**src/rtl/pc_fetch.sv**
```systemverilog
// Program-counter register and single-outstanding instruction-fetch sequencer.
// Holds the architectural PC, fetches one word at a time, and advances on execute commit.
//
// state    | meaning
// ---------+--------------------------------------------------------------
// S_FETCH  | request held on the bus at PCaddress until accepted
// S_WAIT   | request accepted, waiting for the instruction word
// S_EXEC   | instr valid for PCaddress, waiting for commit from execute
// S_HALTED | stopped by halt or misaligned target, only reset leaves
module pc_fetch #(
  parameter logic [63:0] RESET_PC = 64'h0000_0000_8000_0000
) (
  input  logic        clk,
  input  logic        reset,
  input  logic [63:0] PCnext,
  input  logic        PCupdate,
  input  logic        Halt,
  output logic        ireq_valid,
  output logic [63:0] ireq_addr,
  input  logic        ireq_ready,
  input  logic        iresp_valid,
  input  logic [31:0] iresp_data,
  output logic [63:0] PCaddress,
  output logic [63:0] PCincre,
  output logic [31:0] instr,
  output logic        instr_valid,
  output logic        halted,
  output logic        misalign,
  output logic [31:0] stall_cycles
);

  typedef enum logic [1:0] {
    S_FETCH  = 2'd0,
    S_WAIT   = 2'd1,
    S_EXEC   = 2'd2,
    S_HALTED = 2'd3
  } state_t;

  state_t      state, state_nxt;
  logic [63:0] pc_q, pc_nxt;
  logic [31:0] instr_q, instr_nxt;
  logic        misalign_q, misalign_nxt;
  logic [31:0] stall_q, stall_nxt;
  logic        stall_now;

  always_ff @(posedge clk or posedge reset) begin
    if (reset) begin
      state      <= S_FETCH;
      pc_q       <= RESET_PC;
      instr_q    <= 32'd0;
      misalign_q <= 1'b0;
      stall_q    <= 32'd0;
    end else begin
      state      <= state_nxt;
      pc_q       <= pc_nxt;
      instr_q    <= instr_nxt;
      misalign_q <= misalign_nxt;
      stall_q    <= stall_nxt;
    end
  end

  always_comb begin
    state_nxt    = state;
    pc_nxt       = pc_q;
    instr_nxt    = instr_q;
    misalign_nxt = misalign_q;
    stall_now    = 1'b0;
    case (state)
      S_FETCH: begin
        if (ireq_ready) state_nxt = S_WAIT;
        else            stall_now = 1'b1;
      end
      S_WAIT: begin
        if (iresp_valid) begin
          instr_nxt = iresp_data;
          state_nxt = S_EXEC;
        end else begin
          stall_now = 1'b1;
        end
      end
      S_EXEC: begin
        if (PCupdate) begin
          pc_nxt = PCnext;
          if (Halt) begin
            state_nxt = S_HALTED;
          end else if (PCnext[1:0] != 2'b00) begin
            misalign_nxt = 1'b1;
            state_nxt    = S_HALTED;
          end else begin
            state_nxt = S_FETCH;
          end
        end
      end
      default: state_nxt = S_HALTED;
    endcase
    // saturate rather than wrap so long stalls never read as short ones
    stall_nxt = (stall_now && stall_q != 32'hFFFF_FFFF) ? stall_q + 32'd1 : stall_q;
  end

  assign ireq_valid   = (state == S_FETCH);
  assign ireq_addr    = pc_q;
  assign PCaddress    = pc_q;
  assign PCincre      = pc_q + 64'd4;
  assign instr        = instr_q;
  assign instr_valid  = (state == S_EXEC);
  assign halted       = (state == S_HALTED);
  assign misalign     = misalign_q;
  assign stall_cycles = stall_q;

endmodule

```
**config.mk**
```make
export PLATFORM = ihp-sg13g2
export DESIGN_NAME = pc_fetch
export DESIGN_NICKNAME = d
export VERILOG_FILES = /design/src/rtl/pc_fetch.sv
export SDC_FILE = /design/constraint.sdc
export NUM_CORES = 1
export LEC_CHECK = 0
export BUFFER_PORTS_ARGS = -buffer_cell sg13g2_buf_2
export CORE_ASPECT_RATIO = 0.8
export CORE_UTILIZATION = 35
export DETAILED_ROUTE_END_ITERATION = 6
export PLACE_DENSITY = 0.61
export SYNTH_ARGS = -nofsm -noshare
export SYNTH_HDL_FRONTEND = slang
export SYNTH_SLANG_ARGS = --single-unit
```
**constraint.sdc**
```tcl
create_clock -name clk -period 6.1 [get_ports clk]
set_input_delay 0.915 -clock clk [delete_from_list [all_inputs] [get_ports clk]]
set_output_delay 0.915 -clock clk [all_outputs]
set_load 0.005 [all_outputs]
```
# After elaboration in Yosys (flattened, before gate mapping)
# Index checks and enable logic that the tools add are counted.
# word_totals
ff_bits	131
input_bits	102
# classes
n_eq_ne	7
mux	9
reduce_logical	7
add_sub_neg	2
n_bitwise	1
# ops
op	n
$add 64x3->64 const B	1
$add 32x1->32 const B	1
$ne 32x32->1 const B	1
$mux 2	5
$pmux 2 s3	1
$eq 2x2->1 const B	2
$ne 2x2->1 const B	2
$reduce_and 2->1	2
$reduce_and 4->1	1
$reduce_and 3->1	1
$eq 2x1->1 const B	1
$logic_not 2->1	1
$mux 1	2
$ne 2x1->1 const B	1
$pmux 1 s2	1
$reduce_bool 2->1	1
$logic_and 1x1->1	1
$not 1->1	1

# Depth between registers and ports, before layout
# Gate-level depths: netlist of the first run.
# logic_depth
word_depth	5
depth_mapped	8
depth_no_buf	5

# Worst setup path after synthesis of the first run
# No wires, ideal clock.
# synth_timing
path_kind	flip-flop to output port
from	reg pc_q[32], in the netlist PCaddress[32]
to	out PCincre[43]
path_slack_ns	3.942
stages_incl_launch_ff	8
path_buffers	2
required_ns	5.185
arrival_ns	1.243
path_cell_list	dfrbpq_1 buf_8 nand4_1 nor4_2 and4_1 buf_8 nand4_1 xnor2_1
# synth_between
elab_chain_cells	1
# synth_lines
element	line	rtl
start: declaration	40	logic [63:0] pc_q, pc_nxt;
start signal: assignment	55	pc_q <= pc_nxt;
$add 64x3->64	103	assign PCincre = pc_q + 64'd4;
end: declaration	24	output logic [63:0] PCincre,
# No other way between the ends.

# Worst setup path in the final report of the first run
# layout_timing
from	reg pc_q[2], in the netlist PCaddress[2]
to	out PCincre[54]
# The elaborated chain is that of the path after synthesis.

==> summary.md, run 1 <==
| Metric | Value |
|---|---|
| Vias per cell | 5.640 |
| Initial DRC count | 188 |
| Die Height | 202.5 um |
| Slew Viols, Final | 0 |
| Post-cts resize count | 0 |
| Cts hold-fix bufs | 0 |
| Crit Path Class | flop to primary output |
| Post-synthesis register bit count | 131 |
| Leading cell type by number of instances after synthesis | dfrbpq_1 |
| Power, Total | 3.865 mW |
| Final Hold Viols | 0 |
| Area grow syn2layout | 34.89% |
| Clk root buf | buf_8 |
| Worst vdd ir | 2379 uV |
| Total CTS buffers | 49 |
| Largest net degree at the start of global routing | 17 |
| Post-synthesis sequential area ratio | 52.31% |
| Worst r2r src | state[0] |
| Yosys top cell area share | 52.31% |
| Ys Warns | 1 |
| Antenna viol nets, final | 0 |
| H-Tree Depth | 5 |
| Share of cells above drive strength 1 | 42.12% |
| RSZ-0062 raised after global routing | false |
| Skew-Pair Late Insertion Delay | 0.36 ns |
| Layout Skew | 0.003724 ns |
| Core Region | 33940 um2 |
| Slew margin rel. | 79.93% |
| Cell area power density | 233.6 nW/um2 |
| Syn Std Cell Area | 12270 um2 |
| P_leak | 1204 nW |
| Highest clock rate | 301.5 MHz |
| Metal4 wire len | 266 um |
| Tapcells | 0 |
| Avg WL per Cell | 33.11 um |
| Hold/Removal Path Class | flop to flop |
| Clock tree buffer depth | 3 |
| Tmin final | 3.317 ns |
| CTS Sinks | 131 |
| Total GRT Usage | 8.464% |
| Cells after Synth | 635 |
| Cell Rows | 43 |
| Clock Pin Slew Worst Setup and Hold Paths | 0.02 ns |
| Worst setup EP type | primary output |
| IO Pins | 362 |
| Final core utilization | 48.76% |
| Post-synth net total | 737 |
| Setup TNS | 0 ns |
| Wire length on Metal2 | 18310 um |
| Worst-margin pin slew | 0.5032 ns |
| Port bufs | 361 |
| TritonCTS clock tree | done |
| Starting Density | 36.15% |
| Antenna violations before repair | 0 |
| Post-synth top flop | dfrbpq_1 |
| Wirelength, routed | 32770 um |
| Worst-path maximum fanout | 8 |
| Drt first pass iters | 5 |
| Vias | 5584 |
| Postcts setup bufs | 0 |
| Max-fanout violation count | 1 |
| Vias in the first global route | 6060 |
| Inserted Diodes | 0 |
| Final Cycle Share | 54.37% |
| Commonest cells in the netlist | 131 x dfrbpq_1, 99 x mux2_1, 84 x buf_1 |
| Setup crit start kind | flop |
| Cell mode on critical path | nand4_1 |
| # setup viols final | 0 |
| Largest area contributor in the netlist | dfrbpq_1 |
| CP arrival | 2.40 ns |
| WP data required | 5.18 ns |
| Sequence of cells on the critical path | nand4_1, nor4_2, nand4_1, nor3_1, xor2_1, buf_2 |
| Detailed placement HPWL | 26770 um |
| Metal3 wire len | 14200 um |
| Slowest-stage cell, CP | nand4_1 |
| Syn Area/Cell | 19.32 um2 |
| Max-cap violations | 0 |
| Status | finished with violations |
| Area contributors post-synth | dfrbpq_1 52%, mux2_1 15%, xnor2_1 6.7% |
| Die X | 244.3 um |
| Hold Path Origin | stall_cycles[25] |
| DIE AREA | 49470 um2 |
| Synth unique cells | 28 |
| First-pass GRT wire length | 47330 um |
| # nets final | 1091 |
| GPL Wtd Cong | 0.5506 |
| Failing checks | fanout limit |
| CP startpoint | PCaddress[2] |
| DR DRC count | 0 |
| Slowest stage delay, CP | 0.48 ns |
| Remaining global-route overflow | 0 |
state kept, by name (all words and copies together) (netlist names):
register and count:
instr 32, misalign 1, state 2, stall_cycles 32
PCaddress 64
routing by layer:
layer,track usage [%],share of wire (%)
Metal5,0,0
Metal2,21.03,56
Metal3,13.47,43
Metal4,0,0.81
worst max-delay path: cells and delay by family (launching register included):
| family | cells | cell delay, ns |
|---|---|---|
| buffers and inverters | 1 | 0.09 |
| AND/OR/NAND/NOR | 4 | 1.54 |
| XOR/XNOR | 1 | 0.15 |
| flip-flops | 1 | 0.25 |
layout by cell type, fill, tap and decap left out, drive strengths merged:
cell / synthesis / routed
nor3: 22 / 22
nor2: 29 / 29
inv: 24 / 27
dfrbpq: 131 / 131
and4: 4 / 4
nand4: 31 / 31
o21ai: 3 / 3
nand3b: 1 / 1
or2: 2 / 2
mux2: 99 / 99
and3: 5 / 5
a21o: 1 / 1
xnor2: 57 / 57
nand3: 29 / 29
buf: 98 / 450
nor4: 12 / 12
nand2: 36 / 36
nand2b: 5 / 5
nor2b: 2 / 2
and2: 10 / 10
or4: 1 / 1
xor2: 30 / 30
a21oi: 3 / 3
path summary, 6_finish.rpt:
kind | end | slack (ns) | cells past startpoint
worst max register to register | stall_cycles[25] | 4.25 | 5
worst min-delay path | stall_cycles[25] | 0.29 | 1
worst min register to register | stall_cycles[25] | 0.29 | 1
max in group asynchronous | instr[10] | 4.01 | 7
worst max-delay path | PCincre[54] | 2.78 | 6
min in group asynchronous | PCaddress[1] | 0.87 | 2
report_power, final:
| part | total, mW | switching, mW | internal [mW] |
|---|---|---|---|
| combinational | 0.923 | 0.362 | 0.561 |
| sequential | 1.85 | 0.265 | 1.59 |
| clock | 1.09 | 0.313 | 0.777 |
kinds of logic after synthesis:
family          share of synthesized area (%)
flops                                   52.31
buf+inv                                 7.631
compound gates                         0.5472
mux                                     14.64
simple gates                            14.58
xor+xnor                                10.29
per-stage QoR:
stage / setup WS, ns / area, um2 / hold slack (ns) / instances
after floorplan: 2.738 / 12270 / 0.2736 / 635
after global placement: 3.214 / 15030 / 0.2830 / 938
after detailed placement: 3.180 / 15030 / 0.2795 / 938
after CTS: 2.777 / 16550 / 0.2867 / 990
after global routing: 2.513 / 16550 / 0.2973 / 990
final: 2.783 / 16550 / 0.2857 / 990
cell type report:
cell class              count  area, um2
clock buffers              49       1504
clock inverters             3      16.33
inverters                  24      130.6
flip-flops and latches    131       6418
repair buffers            401       3565
multi-input cells         382       4915
fillers                  1995      17390
Note: power is estimated with default switching activity, not from simulation.
==> run 2: changes to the inputs <==
==> constraint.sdc (replaced) <==
create_clock -name clk -period 3.2 [get_ports clk]
set_input_delay 0.48 -clock clk [delete_from_list [all_inputs] [get_ports clk]]
set_output_delay 0.48 -clock clk [all_outputs]
set_load 0.005 [all_outputs]
==> run 2 against run 1 <==
The run still ends with fanout limit unresolved; design area about the same; clock power increased by 91%; register-to-register slack worse by 2.9 ns; first-iteration DRC count rose by 21%; utilization hardly changed; cell count up 0.20%; hold slack worse by 0.025 ns; via count down 0.72%; global-route usage is 0.097 points higher.
==> summary.md, run 2 (same netlist as run 1, synthesis figures left out) <==
| Metric | Value |
|---|---|
| Largest net degree at the start of global routing | 17 |
| Failing checks | fanout limit |
| # nets final | 1093 |
| Area after DPL | 15040 um2 |
| RSZ-0062 raised after global routing | false |
| Reg2Reg Depth | 5 |
| Setup crit start kind | flop |
| TritonCTS clock tree | done |
| Skew-Pair Late Insertion Delay | 0.37 ns |
| Hold depth | 2 |
| Clock tree buffer depth | 3 |
| Remaining global-route overflow | 0 |
| Final Cycle Share | 85.14% |
| Hold Path Origin | PCnext[31] |
| Most frequent cells in the layout | 361 x buf_2, 131 x dfrbpq_1, 99 x mux2_1, 57 x xnor2_1, 42 x buf_1 |
| Drt first pass iters | 6 |
| Highest clock rate | 367.0 MHz |
| Most common cell after layout, fill and taps aside | buf_2 |
| Worst-path maximum fanout | 8 |
| Hold/Removal Path Class | input port to flop |
| Crit Reg-Reg Endpoint | stall_cycles[24] |
| Fill cells | 1984 |
| Final instance area | 16560 um2 |
| DIE AREA | 49470 um2 |
| Max-fanout violation count | 1 |
| Die Height | 202.5 um |
| P_leak | 1205 nW |
| Final Hold Slack | 0.2604 ns |
| Postcts setup bufs | 0 |
| Footprint of the multi-input gates | 4915 um2 |
| Slew Viols, Final | 0 |
| Cell total after placement | 940 |
| CTS Sinks | 131 |
| IO Pins | 362 |
| Hold Path End | PCaddress[31] |
| Final Hold Viols | 0 |
| Tmin final | 2.725 ns |
| Tapcells | 0 |
| Worst setup EP type | primary output |
| Port bufs | 361 |
| WP data required | 2.72 ns |
| Crit Path Class | flop to primary output |
| Worst vdd ir | 5292 uV |
| Total GRT Usage | 8.561% |
| Wirelength, routed | 32900 um |
| Clk root buf | buf_8 |
| Cell area power density | 445.3 nW/um2 |
| CP arrival | 2.24 ns |
| Final core utilization | 48.81% |
| Worst r2r src | stall_cycles[0] |
| Inserted Diodes | 0 |
| Status | finished with violations |
| Clock Pin Slew Worst Setup and Hold Paths | 0.03 ns |
| Starting Density | 36.15% |
| Power, Total | 7.376 mW |
| Avg WL per Cell | 33.17 um |
| DR DRC count | 0 |
| Post-cts resize count | 0 |
| Vias | 5544 |
| Post-route setup slack | 0.4755 ns |
| Slew margin rel. | 78.70% |
| Max reg flops | 64 |
| Vias in the first global route | 6033 |
| Max-cap violations | 0 |
| Setup TNS | 0 ns |
| Layout Skew | 0.006094 ns |
| First-pass GRT wire length | 47940 um |
| Worst-margin pin slew | 0.5341 ns |
| Vias per cell | 5.589 |
| Total CTS buffers | 49 |
| Register area | 6418 um2 |
| Antenna violations before repair | 0 |
| Final non-filler cell total | 992 |
| Pre-CTS setup slack | 0.8572 ns |
| Area grow syn2layout | 35.00% |
| H-Tree Depth | 5 |
| Share of cells above drive strength 1 | 42.04% |
| GPL Wtd Cong | 0.5538 |
| Detailed placement HPWL | 27030 um |
| Antenna viol nets, final | 0 |
| # setup viols final | 0 |
| Cts hold-fix bufs | 0 |
| R2R setup slack | 1.36 ns |
| Initial DRC count | 228 |
| Cell Rows | 43 |
| Die X | 244.3 um |
| Core Region | 33940 um2 |
[run 2: worst max-delay path by stage]
| stage | startpoint | end | slack, ns | cells after the start |
|---|---|---|---|---|
| after global routing | PCaddress[2] | PCincre[51] | 0.19 | 6 |
| final | PCaddress[2] | PCincre[51] | 0.48 | 6 |
| after CTS | PCaddress[2] | PCincre[43] | 0.46 | 7 |
| after floorplan | reset | PCaddress[0] | 0.27 | 1 |
| after global placement | PCaddress[2] | PCincre[54] | 0.89 | 6 |
| after detailed placement | PCaddress[2] | PCincre[55] | 0.86 | 6 |
[run 2: final cells by class]
class                   instances  share of cell area, %
clock buffers                  49                  9.081
clock inverters                 3                0.09859
inverters                      24                 0.7887
multi-input cells             382                  29.67
flip-flops and latches        131                  38.74
repair buffers                403                  21.61
[run 2: critical path: stages, from the launching register on]
cell      delay [ns]
dfrbpq_1        0.26
nand4_1         0.35
nor4_2          0.33
nand4_1         0.50
nor3_1          0.21
xor2_1          0.15
buf_2           0.10
[run 2: power by group]
part | internal (mW) | switching, mW | total, mW
Sequential | 3.02 | 0.497 | 3.52
Clock | 1.48 | 0.602 | 2.08
Combinational | 1.07 | 0.700 | 1.77
[run 2: routing by layer]
layer	wire length, um	vias to the layer above	GRT usage [%]
Metal1	-	2908	-
Metal5	0	-	0
Metal2	18500	2610	21.37
Metal3	14260	26	13.51
Metal4	137	0	0.04307
==> run 3: changes to the inputs <==
==> config.mk (replaced) <==
export PLATFORM = ihp-sg13g2
export DESIGN_NAME = pc_fetch
export DESIGN_NICKNAME = d
export VERILOG_FILES = /design/src/rtl/pc_fetch.sv
export SDC_FILE = /design/constraint.sdc
export NUM_CORES = 1
export LEC_CHECK = 0
export BUFFER_PORTS_ARGS = -buffer_cell sg13g2_buf_4
export CORE_ASPECT_RATIO = 0.8
export CORE_UTILIZATION = 35
export DETAILED_ROUTE_END_ITERATION = 6
export PLACE_DENSITY = 0.72
export SYNTH_ARGS = -nofsm -noshare
export SYNTH_HDL_FRONTEND = slang
export SYNTH_SLANG_ARGS = --single-unit
==> run 3 against run 2 <==
Largest power group unchanged; via count grew 1.2%; utilization is 5.9 points higher; highest routed layer unchanged; hold slack better by 0.0055 ns; the run still ends with fanout limit unresolved; critical path type unchanged; combinational power up 36%; sequential power is 1% higher; clock skew shrank 0.0033 ns; register-to-register slack worse by 0.14 ns.
==> summary.md, run 3 (same netlist as run 1, synthesis figures left out) <==
| Metric | Value |
|---|---|
| Worst r2r src | stall_cycles[0] |
| Crit. path cell count | 6 |
| Avg WL per Cell | 35.05 um |
| Starting Density | 36.15% |
| Core Region | 33940 um2 |
| Reg2Reg Depth | 5 |
| Slew Viols, Final | 0 |
| CP arrival | 2.33 ns |
| Final non-filler cell total | 996 |
| Clk root buf | buf_8 |
| Cell mode on critical path | nand4_1 |
| CP startpoint | PCaddress[2] |
| RSZ-0062 raised after global routing | false |
| Clock tree buffer depth | 3 |
| Skew-Pair Late Insertion Delay | 0.36 ns |
| Share of cells above drive strength 1 | 41.97% |
| Antenna violations before repair | 0 |
| Crit Path Class | flop to primary output |
| DR DRC count | 0 |
| IO Pins | 362 |
| Max reg flops | 64 |
| Post-cts resize count | 0 |
| Highest clock rate | 355.3 MHz |
| Die X | 244.3 um |
| # nets final | 1097 |
| Crit Reg-Reg Endpoint | stall_cycles[19] |
| Total CTS buffers | 49 |
| Vias | 5609 |
| # setup viols final | 0 |
| GPL Wtd Cong | 0.5633 |
| Final Cycle Share | 87.96% |
| Post-route setup slack | 0.3854 ns |
| Final Hold Slack | 0.2659 ns |
| Crit-path leading delay family | simple AND/OR/NAND/NOR gates |
| Vias per cell | 5.632 |
| DIE AREA | 49470 um2 |
| TritonCTS clock tree | done |
| Worst-margin pin slew | 0.5121 ns |
| Cts hold-fix bufs | 0 |
| WP data required | 2.72 ns |
| Max-cap violations | 0 |
| Most common cell after layout, fill and taps aside | buf_4 |
| Initial DRC count | 247 |
| Slowest stage delay, CP | 0.49 ns |
| Cell total after placement | 944 |
| End of the critical path | PCincre[54] |
| Sequence of cells on the critical path | nand4_1, nor4_2, nand4_1, nor3_1, xor2_1, buf_4 |
| Setup TNS | 0 ns |
| Worst-path maximum fanout | 8 |
| Tmin final | 2.815 ns |
| Largest net degree at the start of global routing | 17 |
| R2R setup slack | 1.22 ns |
| Port bufs | 361 |
| Slew margin rel. | 79.58% |
| P_leak | 1146 nW |
| CTS Sinks | 131 |
| Setup crit start kind | flop |
| Max-fanout violation count | 1 |
| Remaining global-route overflow | 0 |
| Hold/Removal Path Class | input port to flop |
| Final Hold Viols | 0 |
| Detailed placement HPWL | 28900 um |
| Vias in the first global route | 6156 |
| Clock Pin Slew Worst Setup and Hold Paths | 0.03 ns |
| Worst vdd ir | 7317 uV |
| Worst setup EP type | primary output |
| CP Buf/Inv Count | 1 |
| Most frequent cells in the layout | 361 x buf_4, 131 x dfrbpq_1, 99 x mux2_1, 57 x xnor2_1, 45 x buf_1 |
| Pre-CTS setup slack | 0.7514 ns |
| Slowest-stage cell, CP | nand4_1 |
| Cell area power density | 435.1 nW/um2 |
| Failing checks | fanout limit |
| Wirelength, routed | 34910 um |
| Tapcells | 0 |
| H-Tree Depth | 5 |
| First-pass GRT wire length | 50390 um |
| Inserted Diodes | 0 |
| Layout Skew | 0.002752 ns |
| Postcts setup bufs | 0 |
| Drt first pass iters | 7 |
| Die Height | 202.5 um |
| Status | finished with violations |
| Area grow syn2layout | 51.27% |
| Total GRT Usage | 9.105% |
| Antenna viol nets, final | 0 |
| Cell Rows | 43 |
[run 3: worst min-delay path by stage]
stage | start | to | slack (ns) | cells past startpoint
after detailed placement | stall_cycles[25] | stall_cycles[25] | 0.29 | 1
after floorplan | stall_cycles[25] | stall_cycles[25] | 0.27 | 1
after global routing | PCnext[31] | PCaddress[31] | 0.24 | 2
final | PCnext[31] | PCaddress[31] | 0.27 | 2
after CTS | PCnext[31] | PCaddress[31] | 0.25 | 2
after global placement | stall_cycles[7] | stall_cycles[7] | 0.29 | 1
[run 3: layer usage]
metal,GRT usage [%],vias to the layer above,routed length [um]
Metal1,-,2921,-
Metal3,14.52,44,15230
Metal4,0,0,217
Metal2,22.58,2644,19460
Metal5,0,-,0
[run 3: cell type report]
class                           count  area (um2)
Clock buffer                       49        1504
Inverter                           24       130.6
Multi-Input combinational cell    382        4915
Timing Repair Buffer              407        5576
Clock inverter                      3       16.33
Sequential cell                   131        6418
Fill cell                        1801       15380
[run 3: per-stage QoR]
| step | instance area, um2 | utilization (%) | total power [mW] |
|---|---|---|---|
| 3_5_place_dp | 17040 | 50.21 | 6.022 |
| 3_3_place_gp | 17040 | 50.21 | 5.999 |
| 4_1_cts | 18560 | 54.69 | 8.135 |
| 6_report | 18560 | 54.69 | 8.074 |
| 2_1_floorplan | 12270 | - | 4.195 |
| 5_1_grt | 18560 | 54.69 | 8.401 |
[run 3: power breakdown]
part / switching, mW / internal [mW] / total [mW]
Sequential: 0.535 / 3.02 / 3.56
Combinational: 0.753 / 1.66 / 2.41
Clock: 0.620 / 1.48 / 2.10
